### src/rtl/apb_rev_b_pkg.sv
// Shared types, bus widths and the address decoder for the APB rev B register bank.
package apb_rev_b_pkg;
  localparam int APB_ADDR_W = 32;
  localparam int APB_DATA_W = 32;
  localparam int MAX_REGS   = 64;
  localparam int IDX_W      = 6;

  typedef enum logic {
    IDLE   = 1'b0,
    ACCESS = 1'b1
  } state_e;

  typedef struct packed {
    logic [IDX_W-1:0] idx;
    logic             err;
  } decode_t;

  // idx is only meaningful when err is clear.
  function automatic decode_t decode(input logic [APB_ADDR_W-1:0] addr,
                                     input logic                  write,
                                     input logic [APB_ADDR_W-1:0] base,
                                     input int                    num_regs,
                                     input logic [MAX_REGS-1:0]   ro_mask);
    logic [APB_ADDR_W-1:0] off;
    decode_t               d;
    off   = addr - base;
    d.idx = off[IDX_W+1:2];
    d.err = (addr[1:0] != 2'b00) || (addr < base) || (off >= 32'(num_regs * 4));
    if (!d.err && write && ro_mask[d.idx]) d.err = 1'b1;
    return d;
  endfunction
endpackage

### src/rtl/apb_rev_b_completer_fsm.sv
// APB completer sequencing: setup/access FSM, wait-state counter and address/direction latch.
module apb_rev_b_completer_fsm
  import apb_rev_b_pkg::*;
#(
  parameter int WAIT_STATES = 0
) (
  input  logic                  pclk,
  input  logic                  presetn,
  input  logic [APB_ADDR_W-1:0] paddr,
  input  logic                  pselx,
  input  logic                  penable,
  input  logic                  pwrite,
  output logic                  pready,
  output logic                  ack,
  output logic [APB_ADDR_W-1:0] addr_q,
  output logic                  write_q,
  output state_e                state_dbg
);
  state_e                state, state_d;
  logic [3:0]            wait_cnt, wait_cnt_d;
  logic [APB_ADDR_W-1:0] addr_d;
  logic                  write_d;

  always_ff @(posedge pclk or negedge presetn) begin
    if (!presetn) begin
      state    <= IDLE;
      wait_cnt <= '0;
      addr_q   <= '0;
      write_q  <= 1'b0;
    end else begin
      state    <= state_d;
      wait_cnt <= wait_cnt_d;
      addr_q   <= addr_d;
      write_q  <= write_d;
    end
  end

  // pready is only raised while the master still selects us, so an abort never completes.
  always_comb begin
    state_d    = state;
    wait_cnt_d = wait_cnt;
    addr_d     = addr_q;
    write_d    = write_q;
    pready     = 1'b0;
    case (state)
      IDLE: begin
        if (pselx && !penable) begin
          state_d    = ACCESS;
          addr_d     = paddr;
          write_d    = pwrite;
          wait_cnt_d = 4'(WAIT_STATES);
        end
      end
      ACCESS: begin
        if (!pselx) begin
          state_d = IDLE;
        end else if (wait_cnt == 4'd0) begin
          pready  = 1'b1;
          state_d = IDLE;
        end else begin
          wait_cnt_d = wait_cnt - 4'd1;
        end
      end
      default: state_d = IDLE;
    endcase
  end

  assign ack       = pready;
  assign state_dbg = state;
endmodule

### src/rtl/apb_rev_b_regbank.sv
// APB rev B completer terminating in a bank of 32-bit registers with optional read-only status slots.
module apb_rev_b_regbank
  import apb_rev_b_pkg::*;
#(
  parameter int                  NUM_REGS    = 8,
  parameter logic [31:0]         BASE_ADDR   = 32'h0000_0000,
  parameter int                  WAIT_STATES = 0,
  parameter logic [NUM_REGS-1:0] RO_MASK     = '0
) (
  input  logic                     pclk,
  input  logic                     presetn,
  input  logic [APB_ADDR_W-1:0]    paddr,
  input  logic                     pselx,
  input  logic                     penable,
  input  logic                     pwrite,
  input  logic [APB_DATA_W-1:0]    pwdata,
  output logic                     pready,
  output logic [APB_DATA_W-1:0]    prdata,
  output logic                     pslverr,
  output logic [NUM_REGS*32-1:0]   reg_q,
  input  logic [NUM_REGS*32-1:0]   ro_d,
  output logic [NUM_REGS-1:0]      wr_pulse
);
  localparam int IDX_LW = (NUM_REGS > 1) ? $clog2(NUM_REGS) : 1;

  // Handshake: a transfer completes on the single rising edge where pselx, penable and
  // pready are all high; prdata and pslverr are only meaningful in that cycle and 0 otherwise.
  logic                  ack;
  logic [APB_ADDR_W-1:0] addr_q;
  logic                  write_q;
  state_e                fsm_state_unused;
  decode_t               dec;
  logic [IDX_W-1:0]      dec_idx_unused;
  logic [IDX_LW-1:0]     idx;
  logic                  commit;
  logic [31:0]           regs   [NUM_REGS];
  logic [31:0]           ro_arr [NUM_REGS];

  apb_rev_b_completer_fsm #(
    .WAIT_STATES (WAIT_STATES)
  ) u_fsm (
    .pclk      (pclk),
    .presetn   (presetn),
    .paddr     (paddr),
    .pselx     (pselx),
    .penable   (penable),
    .pwrite    (pwrite),
    .pready    (pready),
    .ack       (ack),
    .addr_q    (addr_q),
    .write_q   (write_q),
    .state_dbg (fsm_state_unused)
  );

  assign dec            = decode(addr_q, write_q, BASE_ADDR, NUM_REGS, 64'(RO_MASK));
  assign dec_idx_unused = dec.idx;
  assign idx            = dec.idx[IDX_LW-1:0];
  assign commit         = ack && write_q && !dec.err;

  for (genvar i = 0; i < NUM_REGS; i++) begin : g_slice
    assign ro_arr[i]           = ro_d[32*i +: 32];
    assign reg_q[32*i +: 32]   = RO_MASK[i] ? 32'h0 : regs[i];
  end

  always_ff @(posedge pclk or negedge presetn) begin
    if (!presetn) begin
      for (int i = 0; i < NUM_REGS; i++) regs[i] <= '0;
      wr_pulse <= '0;
    end else begin
      wr_pulse <= '0;
      if (commit) begin
        regs[idx]     <= pwdata;
        wr_pulse[idx] <= 1'b1;
      end
    end
  end

  always_comb begin
    prdata = '0;
    if (ack && !dec.err) prdata = RO_MASK[idx] ? ro_arr[idx] : regs[idx];
  end

  assign pslverr = ack && dec.err;
endmodule

### config.mk
export PLATFORM = ihp-sg13g2
export DESIGN_NAME = apb_rev_b_regbank
export DESIGN_NICKNAME = d
export VERILOG_FILES = /design/src/rtl/apb_rev_b_pkg.sv /design/src/rtl/apb_rev_b_completer_fsm.sv /design/src/rtl/apb_rev_b_regbank.sv
export SDC_FILE = /design/constraint.sdc
export NUM_CORES = 1
export LEC_CHECK = 0
export BUFFER_PORTS_ARGS = -buffer_cell sg13g2_buf_2
export CAP_MARGIN = 15
export CORE_MARGIN = 22
export CORE_UTILIZATION = 54
export DETAILED_ROUTE_END_ITERATION = 6
export PLACE_DENSITY = 0.87
export SLEW_MARGIN = 10
export SYNTH_ARGS = -nofsm -noshare
export SYNTH_HDL_FRONTEND = slang
export SYNTH_SLANG_ARGS = --single-unit
### constraint.sdc
create_clock -name pclk -period 2.1 [get_ports pclk]
set_input_delay 0.42 -clock pclk [delete_from_list [all_inputs] [get_ports pclk]]
set_output_delay 0.42 -clock pclk [all_outputs]
set_load 0.03 [all_outputs]
Yosys cells after proc, flatten, opt, wreduce, memory -nomap -nowiden
Memory sizes are Yosys's and may differ from the RTL's.
Index checks and enable logic that the tools add are counted.
{"block": "word_totals", "regBits": 302, "mem_bits_ro": 72, "input_bits": 325, "output_inout_bits": 298, "wordCells": 72, "memories": 2}
{"block": "classes", "add_sub_neg": 1, "magnitude_cmp": 6, "eq_ne": 3, "n_mux": 28, "n_bitwise": 2, "reduce_logical": 17}
{"name": "(name not given)", "depth": 64, "word_bits": 1, "rd": 1, "rd_ports_with_merged_regs": 0, "write_ports": 0, "line_no": "apb_rev_b_pkg.sv:29", "rtl": "if (!d.err && write && ro_mask[d.idx]) d.err = 1'b1;"}
{"name": "(name not given)", "depth": 8, "word_bits": 1, "rd": 1, "rd_ports_with_merged_regs": 0, "write_ports": 0, "line_no": "apb_rev_b_regbank.sv:80", "rtl": "if (ack && !dec.err) prdata = RO_MASK[idx] ? ro_arr[idx] : regs[idx];"}
{"op": "256-bit bitwise mux", "n": 1}
{"op": "32-bit two-way mux", "n": 7}
{"op": "32-bit binary-select mux with 3-bit select", "n": 2}
{"op": "32-bit demux with 3-bit select", "n": 1}
{"op": "32-bit by 6-bit >= comparator with 1-bit output (second input constant)", "n": 1}
{"op": "4-bit two-way mux", "n": 3}
{"op": "1-bit two-way mux", "n": 10}
{"op": "1-bit logical AND", "n": 9}
{"op": "8-bit two-way mux", "n": 1}
{"op": "4-bit case mux with 2 select lines", "n": 1}
{"op": "6-bit by 7-bit less-than comparator with 1-bit output (second input constant)", "n": 1}
{"op": "4-bit >= comparator (second input constant)", "n": 1}
{"op": "4-bit logical NOT", "n": 1}
{"op": "3-bit by 4-bit less-than comparator with 1-bit output (second input constant)", "n": 1}
{"op": "4-bit by 1-bit less-than comparator with 1-bit output (second input constant)", "n": 1}
{"op": "2-bit != test (second input constant)", "n": 2}
{"op": "3-bit inverter with 4-bit output", "n": 1}
{"op": "4-bit by 1-bit subtractor with 4-bit output (second input constant)", "n": 1}
{"op": "1-bit demux with 3-bit select", "n": 1}
{"op": "3-bit by 1-bit >= comparator with 1-bit output (second input constant)", "n": 1}
{"op": "1-bit logical NOT", "n": 3}
{"op": "3-bit AND reduction", "n": 1}
{"op": "2-bit by 1-bit != test with 1-bit output (second input constant)", "n": 1}
{"op": "1-bit case mux with 2 select lines", "n": 1}
{"op": "4 further kinds", "n": 4}

Logic depth before layout (Yosys ltp)
Gate-level depths: netlist of the first run.
{"block": "logic_depth", "depth_word": 9, "mapped_depth": 8}

Cells and area by module
Synthesis of the first run repeated with hierarchy kept, for this count alone.
{"block": "unflattened", "cells_unflattened": 1004, "hier_area_um2": 25530.7}
{"mod": "apb_rev_b_regbank", "instances": 1, "cells_per_inst": 902, "area_each_um2": 22649.5, "seq_area_each_um2": 12933.0}
{"mod": "apb_rev_b_completer_fsm", "instances": 1, "cells_per_inst": 102, "area_each_um2": 2881.2, "seq_area_each_um2": 1861.6}

Worst setup path after synthesis of the first run
OpenSTA, ideal clock, no wires.
{"block": "synth_timing", "kind": "input to output", "startpoint": "input pselx", "endpoint": "output prdata[10]", "t_arrival_ps": 1253, "required_ps": 1680, "setup_slack_ps": 427, "path_stages": 7, "path_buffers": 3, "cell_sequence": "nand2_2 -> nand2b_2 -> buf_8 -> or3_1 -> buf_2 -> buf_4 -> a21oi_1"}
{"block": "synth_via", "elab_chain_cells": 4}
{"item": "from (decl)", "line_no": "apb_rev_b_regbank.sv:13", "rtl": "input logic pselx,"}
{"item": "1-bit two-way mux", "line_no": "apb_rev_b_completer_fsm.sv:55", "rtl": "if (!pselx) begin"}
{"item": "1-bit two-way mux", "line_no": "apb_rev_b_completer_fsm.sv:45", "rtl": "case (state)"}
{"item": "1-bit logical AND", "line_no": "apb_rev_b_regbank.sv:80"}
{"item": "32-bit two-way mux", "line_no": "apb_rev_b_regbank.sv:80"}
{"item": "to (decl)", "line_no": "apb_rev_b_regbank.sv:18", "rtl": "output logic [APB_DATA_W-1:0] prdata,"}
Every way passes these cells.

Final worst setup path of the first run
{"block": "layout_timing", "startpoint": "register u_fsm.addr_q[4]", "endpoint": "output prdata[29]"}
{"block": "layout_via", "elab_chain_cells": 9, "word_cells_on_any_way": 21}
{"item": "from (decl)", "line_no": "apb_rev_b_completer_fsm.sv:15", "rtl": "output logic [APB_ADDR_W-1:0] addr_q,"}
{"item": "from (signal assigned)", "line_no": "apb_rev_b_completer_fsm.sv:33", "rtl": "addr_q <= addr_d;"}
{"item": "32-bit by 6-bit >= comparator with 1-bit output", "line_no": "apb_rev_b_pkg.sv:28", "rtl": "d.err = (addr[1:0] != 2'b00) || (addr < base) || (off >= 32'(num_regs * 4));"}
{"item": "1-bit logical OR", "line_no": "apb_rev_b_pkg.sv:28"}
{"item": "1-bit logical NOT", "line_no": "apb_rev_b_pkg.sv:29"}
{"item": "1-bit logical AND (2 in a row)", "line_no": "apb_rev_b_pkg.sv:29"}
{"item": "1-bit two-way mux", "line_no": "apb_rev_b_pkg.sv:29"}
{"item": "1-bit logical NOT", "line_no": "apb_rev_b_regbank.sv:80"}
{"item": "1-bit logical AND", "line_no": "apb_rev_b_regbank.sv:80"}
{"item": "32-bit two-way mux (*)", "line_no": "apb_rev_b_regbank.sv:80"}
Every way passes the cells marked *; elsewhere a longest branch is shown, timed or not. The select of a mux whose other input is x is not followed.

==> results.cfg, run 1 <==
[run_status]
outcome = completed

[placed_design]
port_buffers = 366
hpwl_um = 54800
placed_cells = 1600
gp_congestion = 0.578

[logic_synthesis]
yosysTopAreaCellShare_pct = 55.7
avgSynthCellArea_um2 = 22.8
synth_cells = 1165
synthTopCellsByCount = dfrbpq_1, mux2_1, nand3_1
ys.flop_type = dfrbpq_1
ys_seq_area_share_pct = 55.7
synth.distinct_cells = 32
synth_seq_cells = 302
yosysWarningCount = 1
synthMostInstantiatedCell = dfrbpq_1
netlist.top_cell.by_area = dfrbpq_1
syn_nets = 1490
syn-cell-area_mm2 = 0.0266
synthTopCellsByArea = dfrbpq_1, mux2_1, buf_16

[setup_path]
cp.arrival_ps = 1590
reg2reg_slack_ps = 210
path_class = reg -> out
r2r_start = u_fsm.addr_q[31]$_DFFE_PN0P_
critPathRequiredTime_ps = 1680
critPathCaptureType = output pin
crit_fanout = 8
cp-start-kind = flip-flop
r2r_cells = 8
rr_endpoint = reg_q[176]$_DFFE_PN0P_

[cells_and_area]
drive_above_1_share_pct = 32.8
nets = 1984
fin_cells = 1660
utilization_pct = 65.3
diodes = 0
area_growth_pct = 19.4
fill_cells = 2185
multi_input_comb_area_mm2 = 0.00934
seqCellArea_mm2 = 0.0148

[detailed_routing]
vias = 11200
finalWirelength_um = 70300
dr.pass1.iters = 5
drc_errors = 0
wire_per_inst_um = 42.3
via_per_inst = 6.73
drtIter0Drc = 626
antenna_left = 0

[die]
start_util_pct = 54.7
num_rows = 58
die_y_um = 266
taps = 0
die_area_mm2 = 0.0707
pin_count = 623
die_w_um = 266
coreArea_mm2 = 0.0486

[run]
max-cap-violations = 0

[sta]
whs_ps = 305
maxSlewViolCount = 0
drv_fanout = 0
max_freq_mhz = 497
finalCriticalPeriod_ps = 2010
fin_crit_sh_pct = 95.8
maxSlewHeadroom_pct = 88.1
setup_violations = 0
rsz0062_at_grt = true
worst_pin_slew_ps = 298
skew_ps = 6.91
hold_viol = 0

[power_and_ir_drop]
p_total_uw = 13600
p_leak_uw = 1.31
power_frac_clock_pct = 35.0
pwr-share-seq_pct = 58.8
switchingPower_uw = 2280
p_int_uw = 11300
p_per_area_mw_per_mm2 = 427
comb_power_share_pct = 6.2
swShare_pct = 16.8
peakVddDrop_uv = 5020

[cts]
root_buffer = buf_8
clk_pin_slew_ps = 30
insertion_delay_ps = 310
cts_sinks = 302
htree_levels = 3
clock_path_buffers = 3
cts_tree = built
cts_hold_buffers = 0
cts_inserted_buffers = 47

[worst_hold_path]
min_to = u_fsm.addr_q[29]$_DFFE_PN0P_
holdCritPathClass = in -> reg
min_path_cells = 2
hp-start = paddr[29]

[grt]
globalRoute.totalOverflow = 0
grt_max_degree = 9
first_global_vias = 11400
antenna_found_initial = 0
gr-usage-all-layers_pct = 12.7
grt_pass1_wl_um = 98700
power groups by stage:
stage	registers [uW]	logic, uW	clock network [uW]
floorplan	8020	405	0
global placement	8030	748	0
detailed placement	8040	769	0
CTS	7980	802	4740
global route	7980	899	4940
finish	7970	840	4740
area by class of cell:
cell class	instances	share of cell area [%]
clock inverters	1	0.0229
flip-flops and latches	302	46.6
clock buffers	49	6.39
repair buffers	571	16.4
multi-input cells	674	29.4
inverters	63	1.09
worst max-delay path by stage:
stage / end / from / slack, ps / cells past startpoint
after floorplan: prdata[10] / pselx / 430 / 7
after global placement: reg_q[58]$_DFFE_PN0P_ / u_fsm.addr_q[4]$_DFFE_PN0P_ / 130 / 8
after detailed placement: reg_q[62]$_DFFE_PN0P_ / u_fsm.addr_q[4]$_DFFE_PN0P_ / 80 / 8
after CTS: prdata[2] / u_fsm.addr_q[3]$_DFFE_PN0P_ / 5 / 9
after global routing: prdata[24] / u_fsm.addr_q[3]$_DFFE_PN0P_ / -40 / 8
final: prdata[29] / u_fsm.addr_q[4]$_DFFE_PN0P_ / 90 / 8
per-stage QoR:
stage | cell area (um2) | TNS (ps) | worst slack [ps]
final | 31700 | 0 | 88.0
after global routing | 31700 | -47.8 | -35.7
after CTS | 31500 | 0 | 4.74
after detailed placement | 29300 | 0 | 76.4
after global placement | 29300 | 0 | 128
after floorplan | 26600 | 0 | 427
metal layers:
metal | wire length [um] | global-route usage, % | part of all wire (%) | vias to the layer above
Metal3 | 33700 | 21.4 | 48 | 513
Metal5 | 41 | 0 | 0.058 | -
Metal2 | 32900 | 29.6 | 47 | 5316
Metal4 | 3650 | 0.484 | 5.2 | 8
Metal1 | - | - | - | 5332
registers in the layout (all words and copies together) (netlist names):
register and count:
reg_q 256, u_fsm.addr_q 32, wr_pulse 8, u_fsm.wait_cnt 4
u_fsm.state_dbg 1, u_fsm.write_q 1
cell families after synthesis:
kind of cell	count (synthesis)	synth area share (%)
and+or+nand+nor	316	12.3
DFF	302	55.7
muxes	289	19.7
buffers and inverters	189	9.58
AOI/OAI and AO/OA	69	2.68
placed cells by master, fill, tap and decap left out, types with 6 or more instances in the layout:
| cell type | n |
|---|---|
| buf_8 | 20 |
| a221oi_1 | 16 |
| buf_2 | 421 |
| nor4_1 | 16 |
| nor2_1 | 48 |
| buf_16 | 40 |
| dfrbpq_1 | 299 |
| buf_1 | 121 |
| nand3_1 | 85 |
| mux2_1 | 288 |
| nor4_2 | 19 |
| and4_1 | 28 |
| and2_1 | 22 |
| nand2_1 | 24 |
| a21oi_2 | 9 |
| a21oi_1 | 23 |
| and3_1 | 18 |
| or2_1 | 6 |
| inv_1 | 62 |
| buf_4 | 18 |
| o21ai_1 | 21 |
| nand4_1 | 30 |
timing repair:
| action | in CTS | in global routing |
|---|---|---|
| setup buffers | 7 | 3 |
| setup endpoints to repair | 32 | 32 |
| pin swaps | 3 | 10 |
| gates resized for setup | 27 | 42 |
critical path, cell delays in order (launching register included):
cell and delay [ps]:
dfrbpq_2 220, buf_2 120, inv_2 120, buf_2 160, buf_1 180, nand4_1 130, and4_1 110, a21oi_1 90
buf_2 150
(Power assumes the default switching activity.)
==> inputs of run 2 (changes only) <==
- CORE_UTILIZATION: 54 -> 46
- PLACE_DENSITY: 0.87 -> 0.79
- clock period: 2.1 -> 1.7 ns (I/O delays scaled with it)
==> run 2 against run 1 <==
Effect of this change:
- the flow now finishes with violations (setup timing)
- via count is 0.93% higher
- final cell count is 2.7% higher
- setup slack got worse by 290 ps
- clock skew increased by 2.8 ps
- count of clock-buffer cells in the layout is the same
- largest cell class unchanged
- largest power group unchanged
==> results.cfg, run 2 (synthesis results as in run 1) <==
[worst_hold_path]
holdCritPathClass = in -> reg

[sta]
fin_ws_ps = -199
fin_crit_sh_pct = 112
setup_violations = 32
maxSlewHeadroom_pct = 89.6
drv_fanout = 0
skew_ps = 9.71
hold_viol = 0
max_freq_mhz = 527
maxSlewViolCount = 0
rsz0062_at_grt = true
worst_pin_slew_ps = 261
finalCriticalPeriod_ps = 1900

[power_and_ir_drop]
power_frac_clock_pct = 34.6
comb_power_share_pct = 7.1
p_per_area_mw_per_mm2 = 503
peakVddDrop_uv = 9150
switchingPower_uw = 2860
swShare_pct = 16.9
p_leak_uw = 1.78
p_int_uw = 14000
p_total_uw = 16900
pwr-share-seq_pct = 58.3

[detailed_routing]
via_per_inst = 6.61
finalWirelength_um = 73700
drtIter0Drc = 781
drc_errors = 0
wire_per_inst_um = 43.2
dr.pass1.iters = 4
antenna_left = 0
vias = 11300

[setup_path]
critPathRequiredTime_ps = 1360
path_class = reg -> out
cp-start-kind = flip-flop
crit_fanout = 8
critPathCaptureType = output pin
reg2reg_slack_ps = 80
cp.arrival_ps = 1560

[cts]
clk_pin_slew_ps = 30
htree_levels = 3
clock_path_buffers = 3
cts_hold_buffers = 0
cts_sinks = 302
insertion_delay_ps = 310
root_buffer = buf_8
cts_tree = built
cts_inserted_buffers = 47

[run]
max-cap-violations = 0

[die]
die_w_um = 284
start_util_pct = 46.5
num_rows = 63
taps = 0
coreArea_mm2 = 0.0572
pin_count = 623
die_area_mm2 = 0.0809
die_y_um = 284

[grt]
grt_pass1_wl_um = 103000
gr-usage-all-layers_pct = 11.5
antenna_found_initial = 0
globalRoute.totalOverflow = 0
grt_max_degree = 9
first_global_vias = 11500

[cells_and_area]
layout_commonest_cell = buf_2
drive_above_1_share_pct = 36.5
diodes = 0
nets = 2029
area_growth_pct = 26.5
layout_common_cells = buf_2, dfrbpq_1, mux2_1
largest_reg_flops = 256

[placed_design]
gp_congestion = 0.600
port_buffers = 366
hpwl_um = 56700
dp_slack_ps = -124

[run_status]
failed_checks = setup timing
outcome = finished with violations
[run 2: per-stage QoR]
| step | TNS, ps | utilization (%) | instances | cell area, um2 | hold WS, ps |
|---|---|---|---|---|---|
| floorplan | 0 | - | 1165 | 26600 | 276 |
| global placement | -1640 | 52.8 | 1618 | 30200 | 293 |
| detailed placement | -3390 | 52.8 | 1618 | 30200 | 298 |
| CTS | -7080 | 57.8 | 1682 | 33000 | 196 |
| global route | -10820 | 58.8 | 1705 | 33600 | 187 |
| finish | -5060 | 58.8 | 1705 | 33600 | 227 |
[run 2: path summary, 6_finish.rpt]
check / endpoint / start / depth (start not counted)
min in group asynchronous: reg_q[175]$_DFFE_PN0P_ / presetn / 2
worst min register to register: u_fsm.wait_cnt[3]$_DFFE_PN0P_ / u_fsm.wait_cnt[3]$_DFFE_PN0P_ / 1
worst max-delay path: prdata[26] / u_fsm.addr_q[2]$_DFFE_PN0P_ / 8
worst max register to register: reg_q[31]$_DFFE_PN0P_ / u_fsm.addr_q[18]$_DFFE_PN0P_ / 8
max in group asynchronous: reg_q[206]$_DFFE_PN0P_ / presetn / 4
worst min-delay path: u_fsm.addr_q[1]$_DFFE_PN0P_ / paddr[1] / 2
[run 2: area by class of cell]
class	instances	area, um2
clock buffers	49	2030
flip-flops and latches	302	14800
clock inverters	1	7.26
repair buffers	616	6990
multi-input cells	674	9440
inverters	63	343
fillers	2734	23500
[run 2: repair_timing]
item | in CTS | in global routing
pin swaps | 9 | 9
setup buffers | 14 | 23
gates cloned | 0 | 0
gates resized for setup | 114 | 48
endpoints found under the setup margin | 175 | 238
[run 2: power groups by stage]
stage          logic (uW)  clock network [uW]  registers [uW]
3_5_place_dp         1120                   0            9930
5_1_grt              1280                6080            9870
4_1_cts              1170                5840            9860
6_report             1190                5850            9860
2_1_floorplan         500                   0            9900
3_3_place_gp         1100                   0            9920
[run 2: worst max-delay path, cell delays in order, from the launching register on]
cell and delay, ps:
dfrbpq_2 230, buf_2 140, buf_2 190, buf_2 170, buf_1 110, nand3_1 80, and4_1 110, a21oi_1 80
buf_2 140
[run 2: layer usage]
layer	vias up	global-route usage [%]	wire length (um)
Metal5	-	0	55
Metal3	458	19.5	34700
Metal1	5415	-	-
Metal2	5394	26.8	35300
Metal4	6	0.579	3650
